**src/rtl/exc_ctrl.sv**
```systemverilog
// Exception/interrupt controller: turns a committing instruction's fault flags into
// a CP0 update, a multi-cycle pipeline flush and a fetch redirect.
module exc_ctrl #(
    parameter logic [31:0] EXC_VECTOR   = 32'hBFC0_0380,
    parameter int unsigned FLUSH_CYCLES = 2
) (
    input  logic        clk,
    input  logic        rst,
    input  logic        commit_valid,
    output logic        commit_ready,
    input  logic [31:0] commit_pc,
    input  logic        commit_bd,
    input  logic [6:0]  commit_exc,
    input  logic        commit_eret,
    input  logic [31:0] commit_vaddr,
    input  logic [5:0]  hardware_int,
    input  logic [1:0]  soft_int,
    input  logic [7:0]  int_mask,
    input  logic        is_ie,
    input  logic        is_exl,
    input  logic [31:0] errorpc,
    output logic        is_exception,
    output logic [4:0]  exc_code,
    output logic [31:0] exc_pc,
    output logic        is_bd,
    output logic        we_badvaddr,
    output logic [31:0] badvaddr,
    output logic        is_excep_return,
    output logic        flush,
    output logic        redirect_valid,
    output logic [31:0] redirect_pc,
    input  logic        redirect_ready
);

    localparam logic [4:0] CODE_INT  = 5'h00;
    localparam logic [4:0] CODE_ADEL = 5'h04;
    localparam logic [4:0] CODE_ADES = 5'h05;
    localparam logic [4:0] CODE_SYS  = 5'h08;
    localparam logic [4:0] CODE_BP   = 5'h09;
    localparam logic [4:0] CODE_RI   = 5'h0a;
    localparam logic [4:0] CODE_OV   = 5'h0c;

    localparam logic [3:0] FLUSH_LAST = 4'(FLUSH_CYCLES - 1);

    typedef enum logic [1:0] {
        IDLE,
        TRAP,
        FLUSH,
        REDIRECT
    } state_t;

    state_t state_q, state_d;

    logic        int_pend_q;
    logic [3:0]  cnt_q;
    logic [4:0]  code_q;
    logic [31:0] pc_q;
    logic        bd_q;
    logic [31:0] vaddr_q;
    logic        bad_q;
    logic        eret_q;
    logic [31:0] target_q;

    logic        accept;
    logic        ev_trap;
    logic        ev_eret;
    logic [4:0]  ev_code;
    logic        ev_bad;
    logic [31:0] ev_vaddr;

    logic adel_if, ri, ov, sys, bp, adel_d, ades;

    assign {adel_if, ri, ov, sys, bp, adel_d, ades} = commit_exc;

    assign commit_ready = rst & (state_q == IDLE);
    assign accept       = commit_valid & commit_ready;

    always_ff @(posedge clk) begin
        if (!rst) begin
            int_pend_q <= 1'b0;
        end else begin
            int_pend_q <= (|({hardware_int, soft_int} & int_mask))
                        & is_ie & ~is_exl;
        end
    end

    // Winning event among the interrupt, the fault flags and ERET.
    always_comb begin
        ev_trap  = 1'b1;
        ev_eret  = 1'b0;
        ev_code  = CODE_INT;
        ev_bad   = 1'b0;
        ev_vaddr = 32'd0;
        priority case (1'b1)
            int_pend_q: ev_code = CODE_INT;
            adel_if: begin
                ev_code  = CODE_ADEL;
                ev_bad   = 1'b1;
                ev_vaddr = commit_pc;
            end
            ri:  ev_code = CODE_RI;
            ov:  ev_code = CODE_OV;
            sys: ev_code = CODE_SYS;
            bp:  ev_code = CODE_BP;
            adel_d: begin
                ev_code  = CODE_ADEL;
                ev_bad   = 1'b1;
                ev_vaddr = commit_vaddr;
            end
            ades: begin
                ev_code  = CODE_ADES;
                ev_bad   = 1'b1;
                ev_vaddr = commit_vaddr;
            end
            commit_eret: begin
                ev_trap = 1'b0;
                ev_eret = 1'b1;
            end
            default: ev_trap = 1'b0;
        endcase
    end

    always_ff @(posedge clk) begin
        if (!rst) begin
            code_q  <= 5'd0;
            pc_q    <= 32'd0;
            bd_q    <= 1'b0;
            vaddr_q <= 32'd0;
            bad_q   <= 1'b0;
            eret_q  <= 1'b0;
        end else if (accept && (ev_trap || ev_eret)) begin
            code_q  <= ev_code;
            pc_q    <= commit_pc;
            bd_q    <= commit_bd;
            vaddr_q <= ev_vaddr;
            bad_q   <= ev_bad;
            eret_q  <= ev_eret;
        end
    end

    // Redirect target is captured in TRAP so ERET sees the CP0 value of that cycle.
    always_ff @(posedge clk) begin
        if (!rst) begin
            target_q <= 32'd0;
        end else if (state_q == TRAP) begin
            target_q <= eret_q ? errorpc : EXC_VECTOR;
        end
    end

    always_ff @(posedge clk) begin
        if (!rst) begin
            state_q <= IDLE;
            cnt_q   <= 4'd0;
        end else begin
            state_q <= state_d;
            if (state_q == FLUSH && state_d == FLUSH) begin
                cnt_q <= cnt_q + 4'd1;
            end else begin
                cnt_q <= 4'd0;
            end
        end
    end

    always_comb begin
        state_d = state_q;
        unique case (state_q)
            IDLE: begin
                if (accept && (ev_trap || ev_eret)) begin
                    state_d = TRAP;
                end
            end
            TRAP: state_d = FLUSH;
            FLUSH: begin
                if (cnt_q == FLUSH_LAST) begin
                    state_d = REDIRECT;
                end
            end
            REDIRECT: begin
                if (redirect_ready) begin
                    state_d = IDLE;
                end
            end
            default: state_d = IDLE;
        endcase
    end

    always_comb begin
        is_exception    = 1'b0;
        exc_code        = 5'd0;
        exc_pc          = 32'd0;
        is_bd           = 1'b0;
        we_badvaddr     = 1'b0;
        badvaddr        = 32'd0;
        is_excep_return = 1'b0;
        flush           = 1'b0;
        redirect_valid  = 1'b0;
        redirect_pc     = 32'd0;
        unique case (state_q)
            TRAP: begin
                flush = 1'b1;
                if (eret_q) begin
                    is_excep_return = 1'b1;
                end else begin
                    is_exception = 1'b1;
                    exc_code     = code_q;
                    exc_pc       = bd_q ? pc_q - 32'd4 : pc_q;
                    is_bd        = bd_q;
                    we_badvaddr  = bad_q;
                    badvaddr     = bad_q ? vaddr_q : 32'd0;
                end
            end
            FLUSH: flush = 1'b1;
            REDIRECT: begin
                redirect_valid = 1'b1;
                redirect_pc    = target_q;
            end
            default: ;
        endcase
    end

endmodule

```
**config.mk**
```make
export PLATFORM = ihp-sg13g2
export DESIGN_NAME = exc_ctrl
export DESIGN_NICKNAME = d
export VERILOG_FILES = /design/src/rtl/exc_ctrl.sv
export SDC_FILE = /design/constraint.sdc
export NUM_CORES = 1
export LEC_CHECK = 0
export BUFFER_PORTS_ARGS = -buffer_cell sg13g2_buf_2
export CAP_MARGIN = 20
export CORE_MARGIN = 22
export CORE_UTILIZATION = 23
export DETAILED_ROUTE_END_ITERATION = 7
export GPL_TIMING_DRIVEN = 0
export PLACE_DENSITY_LB_ADDON = 0.1
export SYNTH_ARGS = -nofsm -noshare
export SYNTH_HDL_FRONTEND = slang
export SYNTH_SLANG_ARGS = --single-unit
```
**constraint.sdc**
```tcl
create_clock -name clk -period 1.32 [get_ports clk]
set_input_delay 0.132 -clock clk [delete_from_list [all_inputs] [get_ports clk]]
set_output_delay 0.132 -clock clk [all_outputs]
set_load 0.1 [all_outputs]
```
==> flow_metrics.env, run 1 <==
export IMPL_min_path_cells=3
export IMPL_h_tree_depth=4
export IMPL_cp_slowest_cell="or4_1"
export IMPL_fin_crit_ns=1.66
export IMPL_synth_area_leader_cell="dfrbpq_1"
export IMPL_cts_sink_count=110
export IMPL_dp_cells=1150
export IMPL_track_usage_pct=7.13
export IMPL_max_stage_delay_ns=0.26
export IMPL_tns_ns=-20.71
export IMPL_worst_pin_slew_ns=0.286
export IMPL_metal4WireLength_um=431
export IMPL_top_layer_used="Metal4"
export IMPL_crit_fanout=4
export IMPL_grt_antenna_before_repair=0
export IMPL_regToRegSetupSlack_ns=-0.17
export IMPL_gp_congestion=0.565
export IMPL_worst_setup_path_end_kind="output pin"
export IMPL_std_cell_rows=58
export IMPL_grt_pass1_wl_mm=55.9
export IMPL_drt_total_wl_mm=39.5
export IMPL_setup_viol_count_final=159
export IMPL_drtIter0Drc=229
export IMPL_dieArea_um2=71000
export IMPL_cts_inserted_buffers=17
export IMPL_grt_max_degree=17
export IMPL_grt_overflow=0
export IMPL_drive_above_1_share_pct=42.3
export IMPL_die_x_um=266
export IMPL_fin_ws_ns=-0.340
export IMPL_status="finished with violations"
export IMPL_viasPerCell=5.09
export IMPL_hpwlAfterDp_mm=30.6
export IMPL_synth_main_ff_cell="dfrbpq_1"
export IMPL_synth_top_area_share_pct=47.4
export IMPL_first_global_vias=7015
export IMPL_clock_path_buffers=2
export IMPL_fin_skew_ns=0.00264
export IMPL_synthTopCellsByArea="dfrbpq_1, a21oi_1, and2_1, nand2_1, nor2_1"
export IMPL_power_density_nw_per_um2=418
export IMPL_wl_metal2_mm=20.8
export IMPL_final_nets=1421
export IMPL_diodes=0
export IMPL_tap_cells=0
export IMPL_initial_core_util_pct=23.3
export IMPL_remaining_drc_errors=0
export IMPL_syn_inst=760
export IMPL_yosys_warnings=1
export IMPL_register_area_um2=5420
export IMPL_dpl_worst_slack_ns=-0.817
export IMPL_worstReg2RegStart="state_q[0]"
export IMPL_ys_ff_latch=110
export IMPL_synth_cell_types=33
export IMPL_die_h_um=266
export IMPL_leakage_nw=1930
export IMPL_cts_root_buf="buf_8"
export IMPL_critPathBufInv=2
export IMPL_drtPass1Iterations=4
export IMPL_cap_violations=0
export IMPL_critical_path_arrival_ns=1.53
export IMPL_ys_top_cells_by_count="dfrbpq_1, a21oi_1, nand2_1"
export IMPL_dr_wl_metal3_mm=18.3
export IMPL_synth_most_common_cell="dfrbpq_1"
export IMPL_cp_required_ns=1.19
export IMPL_whs_ns=0.0220
export IMPL_drv_fanout=1
export IMPL_postSynthAreaPerCell_um2=15.0
export IMPL_hold_end="pc_q[3]"
export IMPL_slew_violations=0
export IMPL_critPathKind="reg -> out"
export IMPL_crit_family="simple AND/OR/NAND/NOR gates"
export IMPL_vdd_drop_max_uv=21600
export IMPL_clk_insertion_delay_late_ns=0.30
export IMPL_path_cells="or4_1, nor3_2, nand3_1, buf_2, or3_1, a21oi_2, buf_8"
export IMPL_area_growth_syn_to_layout_pct=90.2
export IMPL_rr_endpoint="vaddr_q[28]"
export IMPL_io_buffers=231
export IMPL_startpoint_type="flip-flop"
export IMPL_rsz0062_at_grt="true"
export IMPL_multi_input_area_um2=5990
export IMPL_cts_tree="done"
export IMPL_ant_nets=0
export IMPL_timing_fmax_mhz=602
export IMPL_layoutNonFillerInstCount=1294
export IMPL_slew_headroom_pct=88.6
export IMPL_synth_seq_area_share_pct=47.4
export IMPL_clkSlewWorstSetupHoldPaths_ns=0.03
export IMPL_wl_per_cell_um=30.5
export IMPL_io_pins=235
export IMPL_holdCritPathClass="in -> reg"
export IMPL_synth_area_um2=11400
export IMPL_reg2reg_depth=14
export IMPL_hold_viol=0
export IMPL_min_from="commit_pc[3]"
export IMPL_fillerInstances=2970
export IMPL_finalCritPeriodShare_pct=126
export IMPL_violations="max-fanout violations, negative setup slack"
export IMPL_vias=6584
export IMPL_core_area_um2=48700
timing repair:
item	4_1_cts	5_1_grt
hold buffers	38	8
endpoints found under the hold margin	37	8
resized for setup	344	256
pin swaps	41	93
setup buffers	51	53
endpoints found under the setup margin	198	201
worst register-to-register path, stage by stage, from the launching register on:
cell and delay, ns:
dfrbpq_2 0.19, buf_1 0.08, buf_2 0.08, buf_8 0.07
nor2_2 0.07, and3_1 0.15, buf_8 0.08, and2_1 0.10
buf_8 0.10, nor2_2 0.04, buf_8 0.09, buf_16 0.08
buf_16 0.07, buf_16 0.07, a21o_1 0.10
sequential cells by signal, indices dropped and copies added (netlist names), 2 cells and up:
signal and cells:
cnt_q 4, code_q 4, pc_q 32, state_q 2
target_q 32, vaddr_q 32
cell usage in the layout (no fill, tap or decap), types with 5 or more instances in the layout:
master / count
buf_2: 139
buf_8: 127
tiehi: 110
buf_1: 91
dfrbpq_1: 91
buf_16: 78
a21oi_1: 62
nor2_1: 51
nand2_1: 48
dlygate4sd3_1: 46
and2_2: 44
nand2_2: 44
a21oi_2: 36
nor2b_1: 36
and2_1: 34
nor2_2: 32
a21o_1: 32
o21ai_1: 30
nand3_1: 26
dfrbpq_2: 19
nand3b_1: 13
xor2_1: 12
xnor2_1: 11
nor4_2: 10
buf_4: 9
nand4_1: 8
inv_1: 8
nand2b_1: 7
a22oi_1: 6
or3_1: 5
layout make-up:
cell class / count / share of cell area [%]
Buffer: 52 / 4.94
Timing Repair Buffer: 421 / 34.7
Clock inverter: 2 / 0.0503
Multi-Input combinational cell: 574 / 27.7
Inverter: 7 / 0.310
Clock buffer: 17 / 3.46
Tie cell: 111 / 3.72
Sequential cell: 110 / 25.1
stage by stage:
step	util, %	total power [mW]	instance area, um^2
final	44.4	9.04	21600
after CTS	38.9	8.82	18900
after global placement	29.7	5.59	14500
after floorplan	-	5.27	12400
after detailed placement	30.4	5.63	14800
after global routing	44.4	9.37	21600
how the worst max path moves through the flow:
stage | start | end | slack (ns) | depth (start not counted)
after floorplan | state_q[0] | exc_pc[10] | -0.24 | 7
after global placement | state_q[0] | badvaddr[20] | -0.41 | 9
after detailed placement | state_q[0] | badvaddr[20] | -0.82 | 12
after CTS | state_q[0] | badvaddr[21] | -0.41 | 12
after global routing | pc_q[17] | exc_pc[25] | -0.44 | 7
final | pc_q[17] | exc_pc[25] | -0.34 | 7
where the power goes:
| part | internal [mW] | switching [mW] |
|---|---|---|
| clock network | 1.82 | 1.05 |
| registers | 4.69 | 0.0615 |
| logic | 0.779 | 0.643 |
layer usage:
| layer | vias up | GRT usage, % |
|---|---|---|
| Metal1 | 3572 | - |
| Metal2 | 2968 | 16.8 |
| Metal3 | 44 | 12.1 |
| Metal4 | 0 | 0.0725 |
| Metal5 | - | 0 |
cells by family after synthesis:
kind of cell / count (synthesis) / share of synthesized area, %
simple gates: 385 / 29.6
compound gates: 166 / 14.4
xor+xnor: 23 / 2.93
flops: 110 / 47.4
other cells: 2 / 0.128
buf+inv: 74 / 5.58
Power figures use the tool's default switching activity.
==> inputs of run 2 (changes only) <==
--- a/config.mk
+++ b/config.mk
@@ -8,7 +8,7 @@
 export BUFFER_PORTS_ARGS = -buffer_cell sg13g2_buf_2
 export CAP_MARGIN = 20
 export CORE_MARGIN = 22
-export CORE_UTILIZATION = 23
+export CORE_UTILIZATION = 52
 export DETAILED_ROUTE_END_ITERATION = 7
 export GPL_TIMING_DRIVEN = 0
 export PLACE_DENSITY_LB_ADDON = 0.1
==> run 2 against run 1 <==
Against the previous run: the flow now stops in global routing; synthesized cell count stayed put; synthesized area stayed put.
==> flow_metrics.env, run 2 <==
export IMPL_endpoint_type="primary output"
export IMPL_ys_ff_latch=110
export IMPL_place_area_um2=14800
export IMPL_ys_top_cells_by_count="dfrbpq_1, a21oi_1, nand2_1"
export IMPL_clock_path_buffers=2
export IMPL_synthTopCellsByArea="dfrbpq_1, a21oi_1, and2_1, nand2_1, nor2_1"
export IMPL_die_x_um=192
export IMPL_io_buffers=231
export IMPL_postSynthAreaPerCell_um2=15.0
export IMPL_synth_area_um2=11400
export IMPL_std_cell_rows=38
export IMPL_stop_stage="global routing"
export IMPL_io_pins=235
export IMPL_die_h_um=192
export IMPL_cts_sink_count=110
export IMPL_yosys_warnings=1
export IMPL_grt_max_degree=17
export IMPL_dp_cells=1150
export IMPL_gp_congestion=0.602
export IMPL_synth_cell_types=33
export IMPL_cts_inserted_buffers=17
export IMPL_initial_core_util_pct=53.7
export IMPL_synth_area_leader_cell="dfrbpq_1"
export IMPL_synth_seq_area_share_pct=47.4
export IMPL_error="[ERROR DPL-0038] Utilization greater than 100%, impossible to legalize"
export IMPL_worst_endpoint="exc_pc[30]"
export IMPL_hpwlAfterDp_mm=25.0
export IMPL_synth_top_area_share_pct=47.4
export IMPL_synth_main_ff_cell="dfrbpq_1"
export IMPL_h_tree_depth=4
export IMPL_synth_most_common_cell="dfrbpq_1"
export IMPL_syn_inst=760
export IMPL_status="stopped before the end"
export IMPL_cts_root_buf="buf_8"
## run 2: timing repair
item / 4_1_cts
hold buffers: 17
setup buffers: 46
gates resized for setup: 366
setup endpoints to repair: 194
pin swaps: 30
hold endpoints to repair: 16
## run 2: kinds of logic after synthesis
logic type	Yosys count	share of synthesized area (%)
and+or+nand+nor	385	29.6
AOI/OAI and AO/OA	166	14.4
DFF	110	47.4
other	2	0.128
xor gates and xnor gates	23	2.93
buffers and inverters	74	5.58
## run 2: stage by stage
stage / setup TNS, ns / utilization (%) / setup slack (ns)
after floorplan: -4.00 / - / -0.240
after global placement: -12.43 / 68.4 / -0.294
after detailed placement: -54.34 / 70.1 / -0.735
after CTS: -31.58 / 89.0 / -0.392
==> inputs of run 3 (changes only) <==
--- a/config.mk
+++ b/config.mk
@@ -8,10 +8,10 @@
 export BUFFER_PORTS_ARGS = -buffer_cell sg13g2_buf_2
 export CAP_MARGIN = 20
 export CORE_MARGIN = 22
-export CORE_UTILIZATION = 52
+export CORE_UTILIZATION = 40
 export DETAILED_ROUTE_END_ITERATION = 7
 export GPL_TIMING_DRIVEN = 0
-export PLACE_DENSITY_LB_ADDON = 0.1
+export PLACE_DENSITY_LB_ADDON = 0.15
 export SYNTH_ARGS = -nofsm -noshare
 export SYNTH_HDL_FRONTEND = slang
 export SYNTH_SLANG_ARGS = --single-unit
==> run 3 against run 2 <==
Against the previous run: the flow now finishes, with violations (max-fanout violations, negative setup slack).
==> flow_metrics.env, run 3 (same netlist as run 1, synthesis figures left out) <==
export IMPL_tap_cells=0
export IMPL_critical_path_arrival_ns=1.57
export IMPL_fillerInstances=1247
export IMPL_startpoint_type="flip-flop"
export IMPL_dr_wl_metal3_mm=15.4
export IMPL_clk_insertion_delay_late_ns=0.30
export IMPL_first_global_vias=6981
export IMPL_dp_cells=1150
export IMPL_layout_commonest_cell="buf_2"
export IMPL_crit_fanout=5
export IMPL_status="finished with violations"
export IMPL_dieArea_um2=45200
export IMPL_regToRegSetupSlack_ns=0.01
export IMPL_diodes=0
export IMPL_fin_ws_ns=-0.381
export IMPL_drtPass1Iterations=4
export IMPL_die_h_um=213
export IMPL_layoutNonFillerInstCount=1260
export IMPL_cts_root_buf="buf_8"
export IMPL_remaining_drc_errors=0
export IMPL_cts_sink_count=110
export IMPL_drtIter0Drc=312
export IMPL_std_cell_rows=44
export IMPL_finalCritPeriodShare_pct=129
export IMPL_io_pins=235
export IMPL_tns_ns=-16.66
export IMPL_power_density_nw_per_um2=438
export IMPL_final_nets=1387
export IMPL_dpl_worst_slack_ns=-0.739
export IMPL_gp_congestion=0.605
export IMPL_die_x_um=213
export IMPL_wl_per_cell_um=28.3
export IMPL_track_usage_pct=10.1
export IMPL_grt_overflow=0
export IMPL_ant_nets=0
export IMPL_hpwlAfterDp_mm=26.3
export IMPL_grt_max_degree=17
export IMPL_cts_inserted_buffers=17
export IMPL_wl_metal2_mm=18.8
export IMPL_hold_end="pc_q[29]"
export IMPL_io_buffers=231
export IMPL_core_area_um2=28000
export IMPL_min_from="commit_pc[29]"
export IMPL_metal4WireLength_mm=1.32
export IMPL_area_growth_syn_to_layout_pct=74.5
export IMPL_critPathKind="reg -> out"
export IMPL_slew_violations=0
export IMPL_holdCritPathClass="in -> reg"
export IMPL_clkSlewWorstSetupHoldPaths_ns=0.03
export IMPL_rr_endpoint="vaddr_q[11]"
export IMPL_vias=6859
export IMPL_timing_fmax_mhz=588
export IMPL_grt_pass1_wl_mm=51.2
export IMPL_cts_tree="done"
export IMPL_setup_viol_count_final=85
export IMPL_viasPerCell=5.44
export IMPL_vdd_drop_max_uv=25300
export IMPL_min_path_cells=3
export IMPL_hold_viol=0
export IMPL_worstReg2RegStart="state_q[1]"
export IMPL_cap_violations=0
export IMPL_worst_setup_path_end_kind="output pin"
export IMPL_grt_antenna_before_repair=0
export IMPL_rsz0062_at_grt="true"
export IMPL_reg2reg_depth=11
export IMPL_drv_fanout=1
export IMPL_clock_path_buffers=2
export IMPL_fin_crit_ns=1.70
export IMPL_leakage_nw=742
export IMPL_drt_total_wl_mm=35.6
export IMPL_drive_above_1_share_pct=36.1
export IMPL_violations="max-fanout violations, negative setup slack"
export IMPL_final_cell_mix="buf_2, buf_8, tiehi"
export IMPL_initial_core_util_pct=40.6
export IMPL_reg_top3="pc_q x32, target_q x32, vaddr_q x32"
export IMPL_cp_required_ns=1.19
export IMPL_h_tree_depth=4
export IMPL_slew_headroom_pct=88.9
export IMPL_worst_pin_slew_ns=0.279
export IMPL_fin_skew_ns=0.00412
-- run 3: power breakdown --
part | internal, mW | switching [mW]
registers | 4.69 | 0.0622
clock network | 1.82 | 0.980
logic | 0.569 | 0.580
total | 7.08 | 1.62
-- run 3: repair_timing --
item	CTS	global route
endpoints found under the hold margin	26	1
gates resized for setup	358	94
hold buffers	27	1
setup endpoints to repair	193	198
pin swaps	40	45
setup buffers	54	29
-- run 3: critical path, stage by stage, from the launching register on --
cell	delay (ns)
dfrbpq_2	0.20
buf_2	0.10
nor4_2	0.20
nand4_1	0.19
buf_2	0.12
nor4_2	0.10
xnor2_1	0.10
nor2_2	0.11
buf_8	0.14
-- run 3: layout make-up --
| class | count | area (um^2) | share of cell area (%) |
|---|---|---|---|
| clock inverters | 2 | 10.9 | 0.0548 |
| multi-input cells | 574 | 5670 | 28.6 |
| repair buffers | 386 | 6360 | 32.0 |
| flip-flops and latches | 110 | 5420 | 27.3 |
| clock buffers | 17 | 749 | 3.78 |
| plain buffers | 53 | 769 | 3.88 |
| inverters | 7 | 67.1 | 0.338 |
| tie cells | 111 | 806 | 4.06 |
-- run 3: how the worst max path moves through the flow --
stage,end,start,cells past startpoint
5_1_grt,exc_pc[23],pc_q[16],7
2_1_floorplan,exc_pc[10],state_q[0],7
3_3_place_gp,badvaddr[12],state_q[0],9
6_report,exc_pc[31],pc_q[16],8
3_5_place_dp,badvaddr[17],state_q[0],12
4_1_cts,badvaddr[24],state_q[0],12
-- run 3: layer usage --
metal	global-route usage [%]	vias to the layer above	share of wire [%]
Metal1	-	3507	-
Metal2	25.1	3160	53
Metal3	16.2	190	43
Metal4	0.257	2	3.7
Metal5	0	-	0.087
-- run 3: metrics by stage --
step                cell area (um^2)  total power [mW]  hold slack (ns)  utilization, %
global route                   19800              8.95          0.00366            70.8
global placement               14500              5.55            0.260            51.7
detailed placement             14800              5.60            0.261            52.9
CTS                            18900              8.61         0.000536            67.4
floorplan                      12400              5.27            0.190               -
finish                         19800              8.70           0.0169            70.8
==> inputs of run 4 (changes only) <==
--- a/config.mk
+++ b/config.mk
@@ -11,7 +11,7 @@
 export CORE_UTILIZATION = 40
 export DETAILED_ROUTE_END_ITERATION = 7
 export GPL_TIMING_DRIVEN = 0
-export PLACE_DENSITY_LB_ADDON = 0.15
+export PLACE_DENSITY = 0.71
 export SYNTH_ARGS = -nofsm -noshare
 export SYNTH_HDL_FRONTEND = slang
 export SYNTH_SLANG_ARGS = --single-unit
==> run 4 against run 3 <==
Against the previous run: the flow still finishes with violations (max-fanout violations, negative setup slack); worst setup slack better by 0.052 ns; total power grew 2.3%; clock skew increased by 0.0071 ns.
==> flow_metrics.env, run 4 (same netlist as run 1, synthesis figures left out) <==
export IMPL_total_power_mw=8.90
export IMPL_cts_tree="done"
export IMPL_critPathKind="reg -> out"
export IMPL_cts_root_buf="buf_8"
export IMPL_area_growth_syn_to_layout_pct=84.9
export IMPL_gp_congestion=0.576
export IMPL_io_buffers=231
export IMPL_seq_power_share_pct=53.5
export IMPL_first_global_vias=6893
export IMPL_clock_path_buffers=2
export IMPL_hpwlAfterDp_mm=27.2
export IMPL_sw_frac_of_total_pct=19.1
export IMPL_dieArea_um2=45200
export IMPL_worst_pin_slew_ns=0.254
export IMPL_timing_fmax_mhz=607
export IMPL_cts_sink_count=110
export IMPL_viasPerCell=5.66
export IMPL_setup_viol_count_final=131
export IMPL_status="finished with violations"
export IMPL_die_h_um=213
export IMPL_clock_power_share_pct=31.7
export IMPL_die_x_um=213
export IMPL_slew_violations=0
export IMPL_final_nets=1406
export IMPL_fin_ws_ns=-0.329
export IMPL_fillerInstances=1063
export IMPL_clkSlewWorstSetupHoldPaths_ns=0.03
export IMPL_reg_top3="pc_q x32, target_q x32, vaddr_q x32"
export IMPL_violations="max-fanout violations, negative setup slack"
export IMPL_grt_max_degree=17
export IMPL_grt_antenna_before_repair=0
export IMPL_power_share_combinational_pct=14.8
export IMPL_initial_core_util_pct=40.6
export IMPL_ant_nets=0
export IMPL_startpoint_type="flip-flop"
export IMPL_vdd_drop_max_uv=13700
export IMPL_rsz0062_at_grt="true"
export IMPL_h_tree_depth=4
export IMPL_clk_insertion_delay_late_ns=0.31
export IMPL_dr_wl_metal3_mm=15.7
export IMPL_layout_commonest_cell="buf_2"
export IMPL_core_area_um2=28000
export IMPL_remaining_drc_errors=0
export IMPL_drtIter0Drc=541
export IMPL_tap_cells=0
export IMPL_diodes=0
export IMPL_drt_total_wl_mm=39.1
export IMPL_drv_fanout=1
export IMPL_vias=7234
export IMPL_critical_path_arrival_ns=1.52
export IMPL_leakage_nw=724
export IMPL_drtPass1Iterations=4
export IMPL_finalCritPeriodShare_pct=125
export IMPL_wl_metal2_mm=21.0
export IMPL_final_cell_mix="buf_2, buf_8, tiehi"
export IMPL_drive_above_1_share_pct=40.2
export IMPL_cap_violations=0
export IMPL_track_usage_pct=10.4
export IMPL_power_density_nw_per_um2=423
export IMPL_std_cell_rows=44
export IMPL_worst_setup_path_end_kind="output pin"
export IMPL_grt_overflow=0
export IMPL_crit_fanout=5
export IMPL_fin_crit_ns=1.65
export IMPL_grt_pass1_wl_mm=51.9
export IMPL_wl_per_cell_um=30.6
export IMPL_p_int_mw=7.20
export IMPL_place_area_um2=14800
export IMPL_metal4WireLength_mm=2.39
export IMPL_cp_required_ns=1.19
export IMPL_holdCritPathClass="in -> reg"
export IMPL_io_pins=235
export IMPL_hold_viol=0
export IMPL_p_sw_mw=1.70
export IMPL_final_area_um2=21000
export IMPL_fin_skew_ns=0.0112
export IMPL_cts_inserted_buffers=17
export IMPL_slew_headroom_pct=89.9
## run 4: cell count changes in the layout (fill, tap and decap cells not counted), moves of 7 or more
cell | before | now
a21oi_1 | 89 | 73
nand2_2 | 3 | 30
a21oi_2 | 9 | 25
buf_16 | 52 | 74
nand2_1 | 89 | 62
buf_1 | 92 | 99
buf_2 | 154 | 143
## run 4: worst paths after layout
check                              startpoint           to  slack (ns)  depth (start not counted)
worst min register to register    target_q[5]  target_q[5]        0.30                          2
worst max-delay path                 pc_q[21]   exc_pc[28]       -0.33                          7
worst min-delay path            commit_pc[30]     pc_q[30]        0.02                          3
worst max register to register     state_q[1]  vaddr_q[13]       -0.06                         12
## run 4: power by group through the flow
| stage | logic [mW] | clock network [mW] | registers [mW] |
|---|---|---|---|
| after global placement | 0.770 | 0 | 4.77 |
| after detailed placement | 0.816 | 0 | 4.78 |
| after floorplan | 0.515 | 0 | 4.76 |
| after CTS | 1.02 | 2.82 | 4.75 |
| final | 1.32 | 2.82 | 4.76 |
| after global routing | 1.40 | 2.97 | 4.76 |
## run 4: area by class of cell
type,instances,area (um^2),share of cell area (%)
sequential,110,5430,25.8
inverter,7,67.1,0.319
tie,111,806,3.83
multi-input combinational,574,5850,27.8
clock buffer,17,749,3.56
timing repair buffer,409,7210,34.3
buffer,49,913,4.34
clock inverter,2,10.9,0.0517
## run 4: metal layers
| layer | vias to the layer above | track usage, % | part of all wire [%] |
|---|---|---|---|
| Metal5 | - | 0 | 0.018 |
| Metal4 | 4 | 0.425 | 6.1 |
| Metal3 | 310 | 15.8 | 40 |
| Metal2 | 3365 | 26.9 | 54 |
| Metal1 | 3555 | - | - |
## run 4: worst max-delay path: stages, from the launching register on
cell,delay [ns]
dfrbpq_2,0.20
nor4_2,0.19
buf_2,0.14
nand3_1,0.16
nor4_2,0.16
xnor2_1,0.18
nor2_2,0.07
buf_8,0.11
## run 4: metrics by stage
stage	setup TNS [ns]	std cells	util [%]	hold slack, ns	setup slack, ns
final	-20.10	1279	75.1	0.0169	-0.329
after detailed placement	-58.47	1149	52.9	0.261	-0.795
after global routing	-35.26	1279	75.1	-0.0167	-0.448
after global placement	-17.30	1100	51.7	0.260	-0.354
after CTS	-33.34	1238	67.2	0.000838	-0.369
after floorplan	-4.00	869	-	0.190	-0.240
## run 4: repair_timing
action                                  in CTS  in global routing
hold buffers                                27                  2
pin swaps                                   67                 89
resized for setup                          340                221
setup buffers                               53                 54
endpoints found under the setup margin     196                199
hold endpoints to repair                    26                  2
